===== config.mk =====
export PLATFORM = ihp-sg13g2
export DESIGN_NAME = spu_lsurpt_gen
export DESIGN_NICKNAME = d
export VERILOG_FILES = /design/src/rtl/spu_lsurpt_pkg.sv /design/src/rtl/spu_lsurpt_fifo.sv /design/src/rtl/spu_lsurpt_gen.sv
export SDC_FILE = /design/constraint.sdc
export NUM_CORES = 1
export LEC_CHECK = 0
export BUFFER_PORTS_ARGS = -buffer_cell sg13g2_buf_2
export CAP_MARGIN = 20
export CORE_MARGIN = 22
export CORE_UTILIZATION = 30
export DETAILED_ROUTE_END_ITERATION = 12
export GPL_TIMING_DRIVEN = 0
export REMOVE_ABC_BUFFERS = 1
export SYNTH_ARGS = -nofsm -noshare
export SYNTH_HDL_FRONTEND = slang
export SYNTH_SLANG_ARGS = --single-unit

===== constraint.sdc =====
create_clock -name rclk -period 15.6 [get_ports rclk]
set_input_delay 2.34 -clock rclk [delete_from_list [all_inputs] [get_ports rclk]]
set_output_delay 2.34 -clock rclk [all_outputs]
set_load 0.05 [all_outputs]

===== src/rtl/spu_lsurpt_pkg.sv =====
// Shared constants, types and helpers for the SPU<->LSU repeater/staging block.
// The PCX address field positions below are bit positions inside the request packet.
package spu_lsurpt_pkg;

  localparam int ADDR_HI     = 103;
  localparam int ADDR_LO     = 64;
  localparam int ERR_ADDR_W  = 36;
  localparam int LDXA_DATA_W = 64;
  localparam int LDXA_TID_W  = 2;

  // Default-configuration layout of one LDXA return entry (MSB first).
  typedef struct packed {
    logic [LDXA_DATA_W-1:0] data;
    logic [LDXA_TID_W-1:0]  tid;
    logic                   illgl_va;
  } ldxa_entry_t;

  function automatic int tid_width(input int nthr);
    return (nthr > 1) ? $clog2(nthr) : 1;
  endfunction

endpackage


===== src/rtl/spu_lsurpt_fifo.sv =====
// Generic DEPTH x W synchronous FIFO with a registered head, registered full/valid flags
// and a sticky overflow flag used only by an assertion.
module spu_lsurpt_fifo #(
  parameter int DEPTH = 2,
  parameter int W     = 8
) (
  input  logic         clk,
  input  logic         rst,
  input  logic         push,
  input  logic [W-1:0] din,
  input  logic         rdy,
  output logic         vld,
  output logic         full,
  output logic [W-1:0] dout
);

  localparam int PW = (DEPTH > 1) ? $clog2(DEPTH) : 1;

  logic [W-1:0]  mem_reg [DEPTH];
  logic [PW-1:0] wr_ptr_reg, rd_ptr_reg;
  logic [PW:0]   count_reg, count_next;
  logic          vld_reg, full_reg, ovf_reg;
  logic          pop, push_ok;

  assign pop     = vld_reg & rdy;
  // A push into a full FIFO is only taken when the head leaves on the same edge.
  assign push_ok = push & (~full_reg | pop);

  always_comb begin
    count_next = count_reg;
    case ({push_ok, pop})
      2'b10:   count_next = count_reg + (PW+1)'(1);
      2'b01:   count_next = count_reg - (PW+1)'(1);
      default: count_next = count_reg;
    endcase
  end

  always_ff @(posedge clk or posedge rst) begin
    if (rst) begin
      for (int i = 0; i < DEPTH; i++) mem_reg[i] <= '0;
      wr_ptr_reg <= '0;
      rd_ptr_reg <= '0;
      count_reg  <= '0;
      vld_reg    <= 1'b0;
      full_reg   <= 1'b0;
      ovf_reg    <= 1'b0;
    end else begin
      if (push_ok) begin
        mem_reg[wr_ptr_reg] <= din;
        wr_ptr_reg          <= wr_ptr_reg + PW'(1);
      end
      if (pop) rd_ptr_reg <= rd_ptr_reg + PW'(1);
      count_reg <= count_next;
      vld_reg   <= (count_next != '0);
      full_reg  <= (count_next == (PW+1)'(DEPTH));
      if (push & full_reg & ~pop) ovf_reg <= 1'b1;
    end
  end

  ovf_never : assert property (@(posedge clk) disable iff (rst) !ovf_reg);

  assign vld  = vld_reg;
  assign full = full_reg;
  assign dout = mem_reg[rd_ptr_reg];

endmodule


===== src/rtl/spu_lsurpt_gen.sv =====
// SPU<->LSU repeater: PCX packet register with bank-select bypass, rs3 store-data
// pipeline with flush, LDXA return FIFO, store-buffer-empty and error-address staging.
module spu_lsurpt_gen
  import spu_lsurpt_pkg::*;
#(
  parameter int  PCX_W      = 123,
  parameter int  BSEL_LO    = 70,
  parameter int  DATA_W     = 64,
  parameter int  RS3_STAGES = 3,
  parameter int  NTHR       = 4,
  parameter int  LDXA_DEPTH = 2,
  localparam int TID_W      = tid_width(NTHR)
) (
  input  logic                  rclk,
  input  logic                  reset,
  input  logic [PCX_W-1:0]      spu_pcx_pkt,
  input  logic                  spu_pcx_wen,
  input  logic                  spu_pcx_bsel_byp,
  output logic [PCX_W-1:0]      spu_lsu_ldst_pckt,
  input  logic                  spu_ldxa_vld,
  input  logic [DATA_W-1:0]     spu_ldxa_data,
  input  logic [TID_W-1:0]      spu_ldxa_tid,
  input  logic                  spu_ldxa_illgl_va,
  output logic                  spu_ldxa_full,
  input  logic                  lsu_ldxa_rdy,
  output logic                  spu_lsu_ldxa_vld_w2,
  output logic [DATA_W-1:0]     spu_lsu_ldxa_data_w2,
  output logic [TID_W-1:0]      spu_lsu_ldxa_tid_w2,
  output logic                  spu_lsu_ldxa_illgl_va_w2,
  input  logic [DATA_W-1:0]     exu_rs3_data_e,
  input  logic                  exu_rs3_vld_e,
  input  logic                  spu_rs3_flush,
  output logic [DATA_W-1:0]     spu_lsurpt_rs3_data,
  output logic                  spu_lsurpt_rs3_vld,
  input  logic [NTHR-1:0]       lsu_spu_stb_empty,
  output logic [NTHR-1:0]       spu_lsurpt_stb_empty,
  input  logic                  spu_unc_error_w,
  output logic                  spu_lsu_unc_error_w2,
  output logic [ERR_ADDR_W-1:0] spu_ifu_err_addr_w2
);

  localparam int ENT_W = DATA_W + TID_W + 1;

  logic [PCX_W-1:0]      pkt_reg, pkt_out;
  logic [NTHR-1:0]       stb_empty_reg;
  logic                  unc_error_reg;
  logic [ERR_ADDR_W-1:0] err_addr_reg;
  logic [ENT_W-1:0]      ldxa_head;

  always_comb begin
    pkt_out = pkt_reg;
    if (spu_pcx_bsel_byp) pkt_out[BSEL_LO +: 2] = spu_pcx_pkt[BSEL_LO +: 2];
  end

  always_ff @(posedge rclk or posedge reset) begin
    if (reset) begin
      pkt_reg       <= '0;
      stb_empty_reg <= '1;
      unc_error_reg <= 1'b0;
      err_addr_reg  <= '0;
    end else begin
      if (spu_pcx_wen) pkt_reg <= spu_pcx_pkt;
      stb_empty_reg <= lsu_spu_stb_empty;
      unc_error_reg <= spu_unc_error_w;
      // Captured from the visible packet so a bypassed bank select is what gets reported.
      if (spu_unc_error_w) err_addr_reg <= pkt_out[ADDR_HI:ADDR_LO+4];
    end
  end

  assign spu_lsu_ldst_pckt    = pkt_out;
  assign spu_lsurpt_stb_empty = stb_empty_reg;
  assign spu_lsu_unc_error_w2 = unc_error_reg;
  assign spu_ifu_err_addr_w2  = err_addr_reg;

  spu_lsurpt_fifo #(
    .DEPTH (LDXA_DEPTH),
    .W     (ENT_W)
  ) u_ldxa_fifo (
    .clk  (rclk),
    .rst  (reset),
    .push (spu_ldxa_vld),
    .din  ({spu_ldxa_data, spu_ldxa_tid, spu_ldxa_illgl_va}),
    .rdy  (lsu_ldxa_rdy),
    .vld  (spu_lsu_ldxa_vld_w2),
    .full (spu_ldxa_full),
    .dout (ldxa_head)
  );

  assign {spu_lsu_ldxa_data_w2, spu_lsu_ldxa_tid_w2, spu_lsu_ldxa_illgl_va_w2} = ldxa_head;

  logic [DATA_W-1:0] rs3_data_reg [RS3_STAGES];
  logic              rs3_vld_reg  [RS3_STAGES];
  logic [DATA_W-1:0] rs3_d_in     [RS3_STAGES];
  logic              rs3_v_in     [RS3_STAGES];

  // Flush kills everything still in flight; the sample moving into the output
  // stage on the flush edge is already committed and is not killed.
  genvar gi;
  generate
    for (gi = 0; gi < RS3_STAGES; gi++) begin : g_rs3
      localparam bit COMMIT = (gi == RS3_STAGES - 1) && (gi != 0);
      if (gi == 0) begin : g_first
        assign rs3_d_in[gi] = exu_rs3_data_e;
        assign rs3_v_in[gi] = exu_rs3_vld_e;
      end else begin : g_next
        assign rs3_d_in[gi] = rs3_data_reg[gi-1];
        assign rs3_v_in[gi] = rs3_vld_reg[gi-1];
      end
      always_ff @(posedge rclk or posedge reset) begin
        if (reset) begin
          rs3_data_reg[gi] <= '0;
          rs3_vld_reg[gi]  <= 1'b0;
        end else begin
          rs3_data_reg[gi] <= rs3_d_in[gi];
          rs3_vld_reg[gi]  <= rs3_v_in[gi] & (COMMIT | ~spu_rs3_flush);
        end
      end
    end
  endgenerate

  assign spu_lsurpt_rs3_data = rs3_data_reg[RS3_STAGES-1];
  assign spu_lsurpt_rs3_vld  = rs3_vld_reg[RS3_STAGES-1];

endmodule

==> parameters.txt, run 1 <==
Parameter                              Value

STA
  Setup_tns    0 ns
  Fin crit period    5.12 ns
  Layout Skew    0.0127 ns
  Transition time of the tightest slew-check pin    0.289 ns
  Number of max-slew violations in the final report    0
  Final Hold Viols    0
  Peak clock frequency supported by timing    195 MHz
  RSZ-0062 raised after global routing    false
  Portion of the clock cycle consumed by the worst path in the final layout    32.8%
  Final setup fails    0
  Worst rel slew slack    88.5%
  Number of max-fanout violations in the final report    1

Clock network
  H-tree depth reported by CTS    4
  Count of hold buffers inserted by post-cts repair    0
  Clock sink count    499
  Post-CTS sizing    0
  Number of buffers created by CTS    80
  Setup repair bufs after CTS    0
  Clock transition time at the flip-flop clock pins of the worst setup and hold paths    0.02 ns
  Clk Tree Root Cell    sg13g2_buf_16
  Source-to-sink clock delay at the later pin of the worst-skew pair    0.33 ns
  CTS tree    done
  Longest Clk Path Bufs    3

Setup path
  Worst Path Max Fanout    2
  Critical path's largest stage delay    0.20 ns
  Kind of end point of the critical path    output port
  Critical-path cell with the highest stage delay    sg13g2_mux2_1
  Startpoint class of the critical path    input port
  Last element of the critical path    spu_lsu_ldst_pckt[71]
  Reg-to-Reg End    u_ldxa_fifo.mem_reg[79]$_DFFE_PP0P_
  CP cell instances    buf_2 -> mux2_1 -> buf_2
  Start of the worst register-to-register path    u_ldxa_fifo.vld$_DFF_PP0_
  Worst R2R Path Depth    7
  Worst Setup Path Type    in2out
  Most common cell on crit path    sg13g2_buf_2
  Arrival time of data at the critical path endpoint    2.78 ns
  R2r setup slk    13.69 ns
  CP Data Required Time    13.26 ns
  Start point of the critical path    spu_pcx_bsel_byp

Floorplanning
  Floorplan core area    109000 um^2
  Effective utilization at floorplan    30.4%
  I/O pin count    565
  Total number of tap cells    0
  Die ar.    142000 um^2
  Overall die width    377 um
  Vertical die dimension    377 um
  Number of placement rows    87

Layout
  Antenna diode count    0
  Ratio of cells with drive above 1 in the final layout    39.0%
  Synthesis-to-finish area growth    24.7%
  Number of fill cells in the layout    6391
  Number of flip-flops under the largest register name    134
  Combined flip-flop and latch cell area    24400 um^2
  Multi-input gate area    6910 um^2
  Count of nets after finishing    1970
  Fin util    37.9%

Detailed routing
  Detailed Route Iter0 Violations    415
  Antenna-violating nets left    0
  Wire length per cell    43.2 um
  Pre-antenna DRT Iters    4
  Wire length on Metal4    874 um
  Wirelength, routed    73500 um
  Vias after detailed routing    10064
  Number of vias per cell    5.91
  Total routed wire length on the Metal2 layer    42000 um
  Count of unresolved DRC violations after routing    0
  Metal3 wirelength from detailed routing    30700 um

Synth
  Count of distinct cell types in the synthesized netlist    25
  Top cells by count, synth    sg13g2_dfrbpq_1 (499), sg13g2_mux2_1 (349), sg13g2_buf_1 (124)
  Synthesized netlist cell count    1068
  Library cell with the largest summed area after synthesis    sg13g2_dfrbpq_1
  Top area cells in the synthesized netlist    sg13g2_dfrbpq_1 (74%), sg13g2_mux2_1 (19%), sg13g2_buf_1 (2.7%), sg13g2_buf_16 (1.1%), sg13g2_mux2_2 (0.90%)
  Most repeated cell in the gate-level netlist after synthesis    sg13g2_dfrbpq_1
  Average cell area after synthesis    31.1 um^2
  Flop and latch count out of synthesis    499
  Area share of the largest cell type after synthesis    73.7%
  Sequential share of the synthesized area    73.7%
  Ys flop type    sg13g2_dfrbpq_1
  Synth Cell Area    33200 um^2
  Yosys warnings    1

Pwr
  Switching portion of total power    24.2%
  VDD IR-drop max    1.69 mV
  Net switching power of the design    1.01 mW
  Leak pwr    4600 nW
  Share of power burned in combinational logic    21.9%
  Sequential fraction of design power    50.6%
  Clk pwr share    27.4%
  Internal power    3.16 mW
  Pwr dens    101 nW/um^2

Run status
  Failing checks    fanout limit
  Outcome    finished, violations left

Placed design
  Final weighted congestion in routability-driven placement    0.619
  Port-buffer cells    564
  Final HPWL from detailed placement    59400 um

Global routing
  Global-route wire length before repair    103000 um
  Total gr overflow    0
  Largest net degree at the start of global routing    17
  Number of global-route vias before repair    11411
  Aggregate global-route resource usage    6.65%
  Antenna violations before repair    0

Hold path
  Class of the most critical hold timing path    reg2reg

Run
  Max-cap viol count    0
==> cell type report <==
| type | instances | area share (%) |
|---|---|---|
| Clock buffer | 82 | 8.99 |
| Timing Repair Buffer | 720 | 15.1 |
| Inverter | 12 | 0.158 |
| Sequential cell | 499 | 59.1 |
| Multi-Input combinational cell | 390 | 16.7 |
==> worst min-delay path by stage <==
stage	start	to	slack (ns)	cells past startpoint
2_1_floorplan	rs3_d_in[64]$_DFF_PP0_	rs3_d_in[0]$_DFF_PP0_	0.18	0
3_3_place_gp	rs3_d_in[68]$_DFF_PP0_	rs3_d_in[4]$_DFF_PP0_	0.18	0
3_5_place_dp	rs3_d_in[75]$_DFF_PP0_	rs3_d_in[11]$_DFF_PP0_	0.18	0
4_1_cts	rs3_d_in[4]$_DFF_PP0_	spu_lsurpt_rs3_data[4]$_DFF_PP0_	0.15	0
5_1_grt	rs3_d_in[112]$_DFF_PP0_	rs3_d_in[48]$_DFF_PP0_	0.17	0
6_report	rs3_d_in[112]$_DFF_PP0_	rs3_d_in[48]$_DFF_PP0_	0.19	0
==> power groups by stage <==
| stage | Sequential [mW] | Clock, mW | Combinational, mW |
|---|---|---|---|
| floorplan | 2.26 | 0 | 0.560 |
| global placement | 2.22 | 0 | 0.956 |
| detailed placement | 2.12 | 0 | 0.922 |
| CTS | 2.11 | 1.16 | 0.926 |
| global route | 2.13 | 1.20 | 0.963 |
| finish | 2.11 | 1.14 | 0.914 |
==> cell families after synthesis <==
group / after synthesis / share of synthesized area (%)
flops: 499 / 73.7
xor+xnor: 5 / 0.219
compound gates: 4 / 0.159
buf+inv: 179 / 5.50
mux: 364 / 20.0
simple gates: 17 / 0.476
==> worst max-delay path: cells and delay by family <==
kind | cells | cell delay (ns)
buf+inv | 2 | 0.24
mux | 1 | 0.20
==> stage by stage <==
stage	cells	hold WS, ns	setup WS, ns	instance area [um^2]	power [mW]
global route	1703	0.171	10.44	41400	4.30
floorplan	901	0.184	4.67	31400	2.82
detailed placement	1621	0.184	10.46	37700	3.05
global placement	1465	0.184	1.87	36500	3.18
finish	1703	0.186	10.48	41400	4.17
CTS	1703	0.149	10.46	41400	4.20
==> per-layer routing <==
layer,vias to the layer above,global-route usage [%],part of all wire (%)
Metal1,5231,-,-
Metal2,4760,17.1,57
Metal3,73,10.1,42
Metal4,0,0.140,1.2
Metal5,-,0,0
==> cell usage in the layout, fill, tap and decap left out <==
master and n:
sg13g2_a221oi_1 1, sg13g2_xnor2_1 4, sg13g2_buf_16 82, sg13g2_or2_1 1, sg13g2_o21ai_1 1, sg13g2_a21oi_2 2
sg13g2_nand2b_1 2, sg13g2_buf_2 564, sg13g2_dfrbpq_1 499, sg13g2_nor2b_1 3, sg13g2_mux2_2 15, sg13g2_nand4_1 2
sg13g2_inv_1 12, sg13g2_nor2_1 2, sg13g2_and2_1 1, sg13g2_nand2_2 1, sg13g2_buf_1 156, sg13g2_nor3_1 1
sg13g2_nand3b_1 1, sg13g2_mux2_1 349, sg13g2_nand3_1 2, sg13g2_nand2_1 1, sg13g2_xor2_1 1
Note: power is estimated with default switching activity, not from simulation.
==> run 2, diff against run 1 <==
--- a/config.mk
+++ b/config.mk
@@ -5,6 +5,7 @@
 export SDC_FILE = /design/constraint.sdc
 export NUM_CORES = 1
 export LEC_CHECK = 0
+export ABC_AREA = 1
 export BUFFER_PORTS_ARGS = -buffer_cell sg13g2_buf_2
 export CAP_MARGIN = 20
 export CORE_MARGIN = 22
==> constraint.sdc (replaced) <==
create_clock -name rclk -period 5.1 [get_ports rclk]
set_input_delay 0.765 -clock rclk [delete_from_list [all_inputs] [get_ports rclk]]
set_output_delay 0.765 -clock rclk [all_outputs]
set_load 0.05 [all_outputs]
==> parameters.txt, run 2 <==
Parameter                              Value

Run status
  Outcome    finished, violations left
  Failing checks    fanout limit

Global routing
  Largest net degree at the start of global routing    17
  Total gr overflow    0
  Global-route wire length before repair    110000 um
  Aggregate global-route resource usage    7.14%
  Antenna violations before repair    0
  Number of global-route vias before repair    12845

STA
  Number of max-fanout violations in the final report    1
  Portion of the clock cycle consumed by the worst path in the final layout    49.0%
  Transition time of the tightest slew-check pin    0.519 ns
  Number of max-slew violations in the final report    0
  Final Hold Viols    0
  Final setup fails    0
  Worst rel slew slack    79.3%
  RSZ-0062 raised after global routing    false
  Minimum setup slack in the final design    2.60 ns
  Fin crit period    2.50 ns
  Layout Skew    0.0291 ns
  Peak clock frequency supported by timing    400 MHz

Setup path
  Critical-path cell with the highest stage delay    sg13g2_buf_1
  Worst R2R Path Depth    9
  Startpoint class of the critical path    flip-flop
  CP cell instances    buf_1 -> buf_1 -> buf_1 -> mux2_1 -> buf_2
  Worst Setup Path Type    reg2out
  Start of the worst register-to-register path    u_ldxa_fifo.vld$_DFF_PP0_
  Critical path's largest stage delay    0.31 ns
  Reg-to-Reg End    u_ldxa_fifo.mem_reg[86]$_DFFE_PP0P_
  Arrival time of data at the critical path endpoint    1.73 ns
  CP Data Required Time    4.34 ns
  Kind of end point of the critical path    output port
  Worst Path Max Fanout    8
  Most common cell on crit path    sg13g2_buf_1
  R2r setup slk    3.04 ns

Detailed routing
  Count of unresolved DRC violations after routing    0
  Wire length per cell    40.6 um
  Pre-antenna DRT Iters    4
  Wirelength, routed    78500 um
  Antenna-violating nets left    0
  Detailed Route Iter0 Violations    420
  Vias after detailed routing    11253
  Number of vias per cell    5.82

Synth
  Synthesized netlist cell count    1286
  Most repeated cell in the gate-level netlist after synthesis    sg13g2_dfrbpq_1
  Area share of the largest cell type after synthesis    74.0%
  Top area cells in the synthesized netlist    sg13g2_dfrbpq_1 (74%), sg13g2_mux2_1 (12%), sg13g2_o21ai_1 (3.8%), sg13g2_nand2_1 (3.2%), sg13g2_buf_1 (2.9%)
  Flop and latch count out of synthesis    499
  Ys flop type    sg13g2_dfrbpq_1
  Synth Cell Area    33000 um^2
  Yosys warnings    1
  Sequential share of the synthesized area    74.0%
  Top cells by count, synth    sg13g2_dfrbpq_1 (499), sg13g2_mux2_1 (224), sg13g2_nand2_1 (146)
  Count of distinct cell types in the synthesized netlist    16
  Average cell area after synthesis    25.7 um^2
  Library cell with the largest summed area after synthesis    sg13g2_dfrbpq_1

Run
  Max-cap viol count    0

Clock network
  H-tree depth reported by CTS    4
  Setup repair bufs after CTS    0
  CTS tree    done
  Clock sink count    499
  Source-to-sink clock delay at the later pin of the worst-skew pair    0.34 ns
  Clock transition time at the flip-flop clock pins of the worst setup and hold paths    0.02 ns
  Post-CTS sizing    0
  Number of buffers created by CTS    80
  Count of hold buffers inserted by post-cts repair    0
  Clk Tree Root Cell    sg13g2_buf_16
  Longest Clk Path Bufs    3

Floorplanning
  I/O pin count    565
  Total number of tap cells    0
  Effective utilization at floorplan    30.3%
  Number of placement rows    87
  Vertical die dimension    376 um
  Overall die width    376 um
  Floorplan core area    109000 um^2
  Die ar.    141000 um^2

Hold path
  Critical hold path startpoint    rs3_d_in[11]$_DFF_PP0_
  Capture endpoint of the worst hold path    spu_lsurpt_rs3_data[11]$_DFF_PP0_
  Hold Crit Depth    0
  Class of the most critical hold timing path    reg2reg

Layout
  Most common cell after layout, fill and taps aside    sg13g2_buf_2
  Number of flip-flops under the largest register name    134
  Synthesis-to-finish area growth    25.9%
  Commonest non-fill, non-tap cells in the layout    sg13g2_buf_2 (564), sg13g2_dfrbpq_1 (499), sg13g2_mux2_1 (224)
  Fin util    38.2%
  Count of nets after finishing    2200
  Antenna diode count    0
  Ratio of cells with drive above 1 in the final layout    33.5%

Pwr
  Pwr dens    300 nW/um^2
  Leak pwr    4550 nW
  VDD IR-drop max    4.40 mV

Placed design
  Final HPWL from detailed placement    63500 um
  Placement-stage worst setup slack    2.35 ns
  Port-buffer cells    564
  Final weighted congestion in routability-driven placement    0.665
run 2: changes by cell type in the layout (fill, tap and decap cells not counted), sizes merged, moves of 2 or more:
cell	previous run	this run
nor2	2	0
mux2	364	224
nand2b	2	0
inv	12	85
buf	802	825
nand3	2	6
nand2	2	148
xnor2	4	1
o21ai	1	138
run 2: worst max path at each step:
stage / depth (start not counted) / slack (ns) / startpoint / to
floorplan: 1 / -4.25 / reset / pkt_reg[0]$_DFFE_PP0P_
global placement: 2 / -7.44 / reset / u_ldxa_fifo.mem_reg[105]$_DFFE_PP0P_
detailed placement: 10 / 2.35 / lsu_ldxa_rdy / u_ldxa_fifo.mem_reg[86]$_DFFE_PP0P_
CTS: 5 / 2.46 / u_ldxa_fifo.rd_ptr_reg$_DFFE_PP0P_ / spu_lsu_ldxa_data_w2[10]
global route: 5 / 2.41 / u_ldxa_fifo.rd_ptr_reg$_DFFE_PP0P_ / spu_lsu_ldxa_data_w2[10]
finish: 5 / 2.60 / u_ldxa_fifo.rd_ptr_reg$_DFFE_PP0P_ / spu_lsu_ldxa_data_w2[10]
run 2: layout make-up:
class / count / area (um^2)
Clock buffer: 82 / 3720
Fill cell: 6464 / 67300
Inverter: 85 / 463
Multi-Input combinational cell: 524 / 6540
Sequential cell: 499 / 24400
Timing Repair Buffer: 743 / 6420
run 2: worst max-delay path: cells and delay by family, from the launching register on:
kind	cells	cell delay, ns
mux	1	0.24
flops	1	0.22
buf+inv	4	0.94
run 2: report_power, final:
part | total [mW] | switching [mW] | internal [mW]
clock network | 3.50 | 1.16 | 2.33
registers | 6.38 | 0.222 | 6.16
logic | 2.58 | 1.72 | 0.853
total | 12.5 | 3.10 | 9.35
run 2: cell families after synthesis:
logic type | Yosys count | synth area share (%)
flops | 499 | 74.0
buf+inv | 263 | 6.17
mux | 224 | 12.3
simple gates | 160 | 3.62
compound gates | 139 | 3.82
xor+xnor | 1 | 0.0440
run 2: metal layers:
metal / global-route usage [%] / share of wire [%] / routed length, um
Metal2: 15.5 / 48 / 37600
Metal3: 13.2 / 51 / 40100
Metal4: 0.0506 / 1.1 / 875
Metal5: 0 / 0 / 0
run 2: stage by stage:
step	cell area [um^2]	power, mW	cells	TNS [ns]	hold WS [ns]
floorplan	31400	8.34	1108	-2122.41	0.184
finish	41600	12.5	1933	0	0.185
global route	41600	12.9	1933	0	0.171
CTS	41600	12.5	1933	0	0.168
global placement	36600	9.33	1672	-3601.69	0.184
detailed placement	37900	9.00	1851	0	0.184
==> run 3, diff against run 2 <==
==> constraint.sdc (replaced) <==
create_clock -name rclk -period 2.1 [get_ports rclk]
set_input_delay 0.315 -clock rclk [delete_from_list [all_inputs] [get_ports rclk]]
set_output_delay 0.315 -clock rclk [all_outputs]
set_load 0.05 [all_outputs]
==> parameters.txt, run 3 (synthesized netlist as in run 2, its figures left out) <==
Parameter                              Value

Run status
  Outcome    finished, violations left
  Failing checks    fanout limit

STA
  Layout Skew    0.0209 ns
  Setup_tns    0 ns
  Final setup fails    0
  Minimum setup slack in the final design    0.200 ns
  Number of max-slew violations in the final report    0
  Portion of the clock cycle consumed by the worst path in the final layout    90.5%
  Peak clock frequency supported by timing    526 MHz
  Number of max-fanout violations in the final report    1
  RSZ-0062 raised after global routing    false
  Worst rel slew slack    87.9%
  Post-route worst hold slack    0.0819 ns
  Transition time of the tightest slew-check pin    0.303 ns
  Fin crit period    1.90 ns
  Final Hold Viols    0

Global routing
  Global-route wire length before repair    111000 um
  Antenna violations before repair    0
  Number of global-route vias before repair    12852
  Total gr overflow    0
  Largest net degree at the start of global routing    17
  Aggregate global-route resource usage    7.15%

Setup path
  Worst R2R Path Depth    11
  Critical-path cell with the highest stage delay    sg13g2_buf_1
  Worst Path Max Fanout    8
  Critical path's largest stage delay    0.25 ns
  CP Data Required Time    1.78 ns
  Startpoint class of the critical path    flip-flop
  Kind of end point of the critical path    output port
  CP cell instances    buf_1 -> buf_1 -> buf_2 -> mux2_1 -> buf_2
  Arrival time of data at the critical path endpoint    1.59 ns
  Worst Setup Path Type    reg2out

Layout
  Most common cell after layout, fill and taps aside    sg13g2_buf_2
  Antenna diode count    0
  Non-filler instance count after layout    1982
  Commonest non-fill, non-tap cells in the layout    sg13g2_buf_2 (571), sg13g2_dfrbpq_1 (499), sg13g2_mux2_1 (224)
  Combined flip-flop and latch cell area    24400 um^2
  Synthesis-to-finish area growth    28.3%
  Fin util    38.9%
  Number of flip-flops under the largest register name    134
  Multi-input gate area    6540 um^2
  Ratio of cells with drive above 1 in the final layout    33.1%
  Number of fill cells in the layout    6418
  Count of nets after finishing    2249
  Post-route cell area    42400 um^2

Floorplanning
  I/O pin count    565
  Effective utilization at floorplan    30.3%
  Floorplan core area    109000 um^2
  Number of placement rows    87
  Die ar.    141000 um^2
  Total number of tap cells    0
  Vertical die dimension    376 um
  Overall die width    376 um

Hold path
  Class of the most critical hold timing path    in2reg
  Hold Crit Depth    1

Pwr
  Leak pwr    4510 nW
  VDD IR-drop max    10.7 mV
  Pwr dens    716 nW/um^2
  Final Total Pwr    30.3 mW

Detailed routing
  Count of unresolved DRC violations after routing    0
  Number of vias per cell    5.79
  Detailed Route Iter0 Violations    443
  Pre-antenna DRT Iters    4
  Wirelength, routed    79800 um
  Antenna-violating nets left    0
  Wire length per cell    40.2 um
  Vias after detailed routing    11469

Clock network
  CTS tree    done
  Clock sink count    499
  Longest Clk Path Bufs    3
  Source-to-sink clock delay at the later pin of the worst-skew pair    0.34 ns
  Clock transition time at the flip-flop clock pins of the worst setup and hold paths    0.02 ns
  H-tree depth reported by CTS    4
  Number of buffers created by CTS    80
  Clk Tree Root Cell    sg13g2_buf_16

Placed design
  Placement-stage worst setup slack    -0.197 ns
  Final HPWL from detailed placement    63500 um
  Post-place instance area    37900 um^2
  Post-Place Cells    1851
  Final weighted congestion in routability-driven placement    0.665
  Port-buffer cells    564

Run
  Max-cap viol count    0
[run 3: cell types whose count changed in the layout (fill, tap and decap cells not counted), sizes merged]
cell	previous run	this run
dlygate4sd3	0	45
buf	825	829
[run 3: worst max-delay path: cells and delay by family (launching register included)]
kind | cells | cell delay, ns
DFF | 1 | 0.22
muxes | 1 | 0.19
buffers and inverters | 4 | 0.84
[run 3: timing repair]
| action | 4_1_cts | 5_1_grt |
|---|---|---|
| hold buffers | 0 | 45 |
| endpoints found under the hold margin | 0 | 45 |
| setup endpoints to repair | 27 | 19 |
| setup buffers | 2 | 3 |
| gates resized for setup | 3 | 3 |
[run 3: final timing paths]
| path | end | slack [ns] | from |
|---|---|---|---|
| min | rs3_d_in[91]$_DFF_PP0_ | 0.08 | exu_rs3_data_e[27] |
| max in group asynchronous | spu_lsurpt_rs3_data[60]$_DFF_PP0_ | 0.47 | reset |
| min reg2reg | rs3_d_in[52]$_DFF_PP0_ | 0.19 | rs3_d_in[116]$_DFF_PP0_ |
| max reg2reg | u_ldxa_fifo.mem_reg[114]$_DFFE_PP0P_ | 0.27 | u_ldxa_fifo.vld$_DFF_PP0_ |
| max | spu_lsu_ldxa_data_w2[46] | 0.20 | u_ldxa_fifo.rd_ptr_reg$_DFFE_PP0P_ |
| min in group asynchronous | spu_lsurpt_rs3_vld$_DFF_PP0_ | 0.66 | reset |
[run 3: per-layer routing]
layer / global-route usage [%] / up-vias / routed length, um
Metal1: - / 5909 / -
Metal2: 15.5 / 5451 / 38400
Metal3: 13.2 / 105 / 40300
Metal4: 0.0506 / 4 / 906
Metal5: 0 / - / 166
[run 3: layout make-up]
cell class / count / area share [%]
Multi-Input combinational cell: 524 / 15.4
Timing Repair Buffer: 792 / 17.0
Inverter: 85 / 1.09
Sequential cell: 499 / 57.7
Clock buffer: 82 / 8.78
[run 3: power by group]
part	total [mW]	internal [mW]	switching, mW
combinational	6.35	2.14	4.21
sequential	15.5	15.0	0.542
clock	8.50	5.67	2.83
total	30.3	22.8	7.58
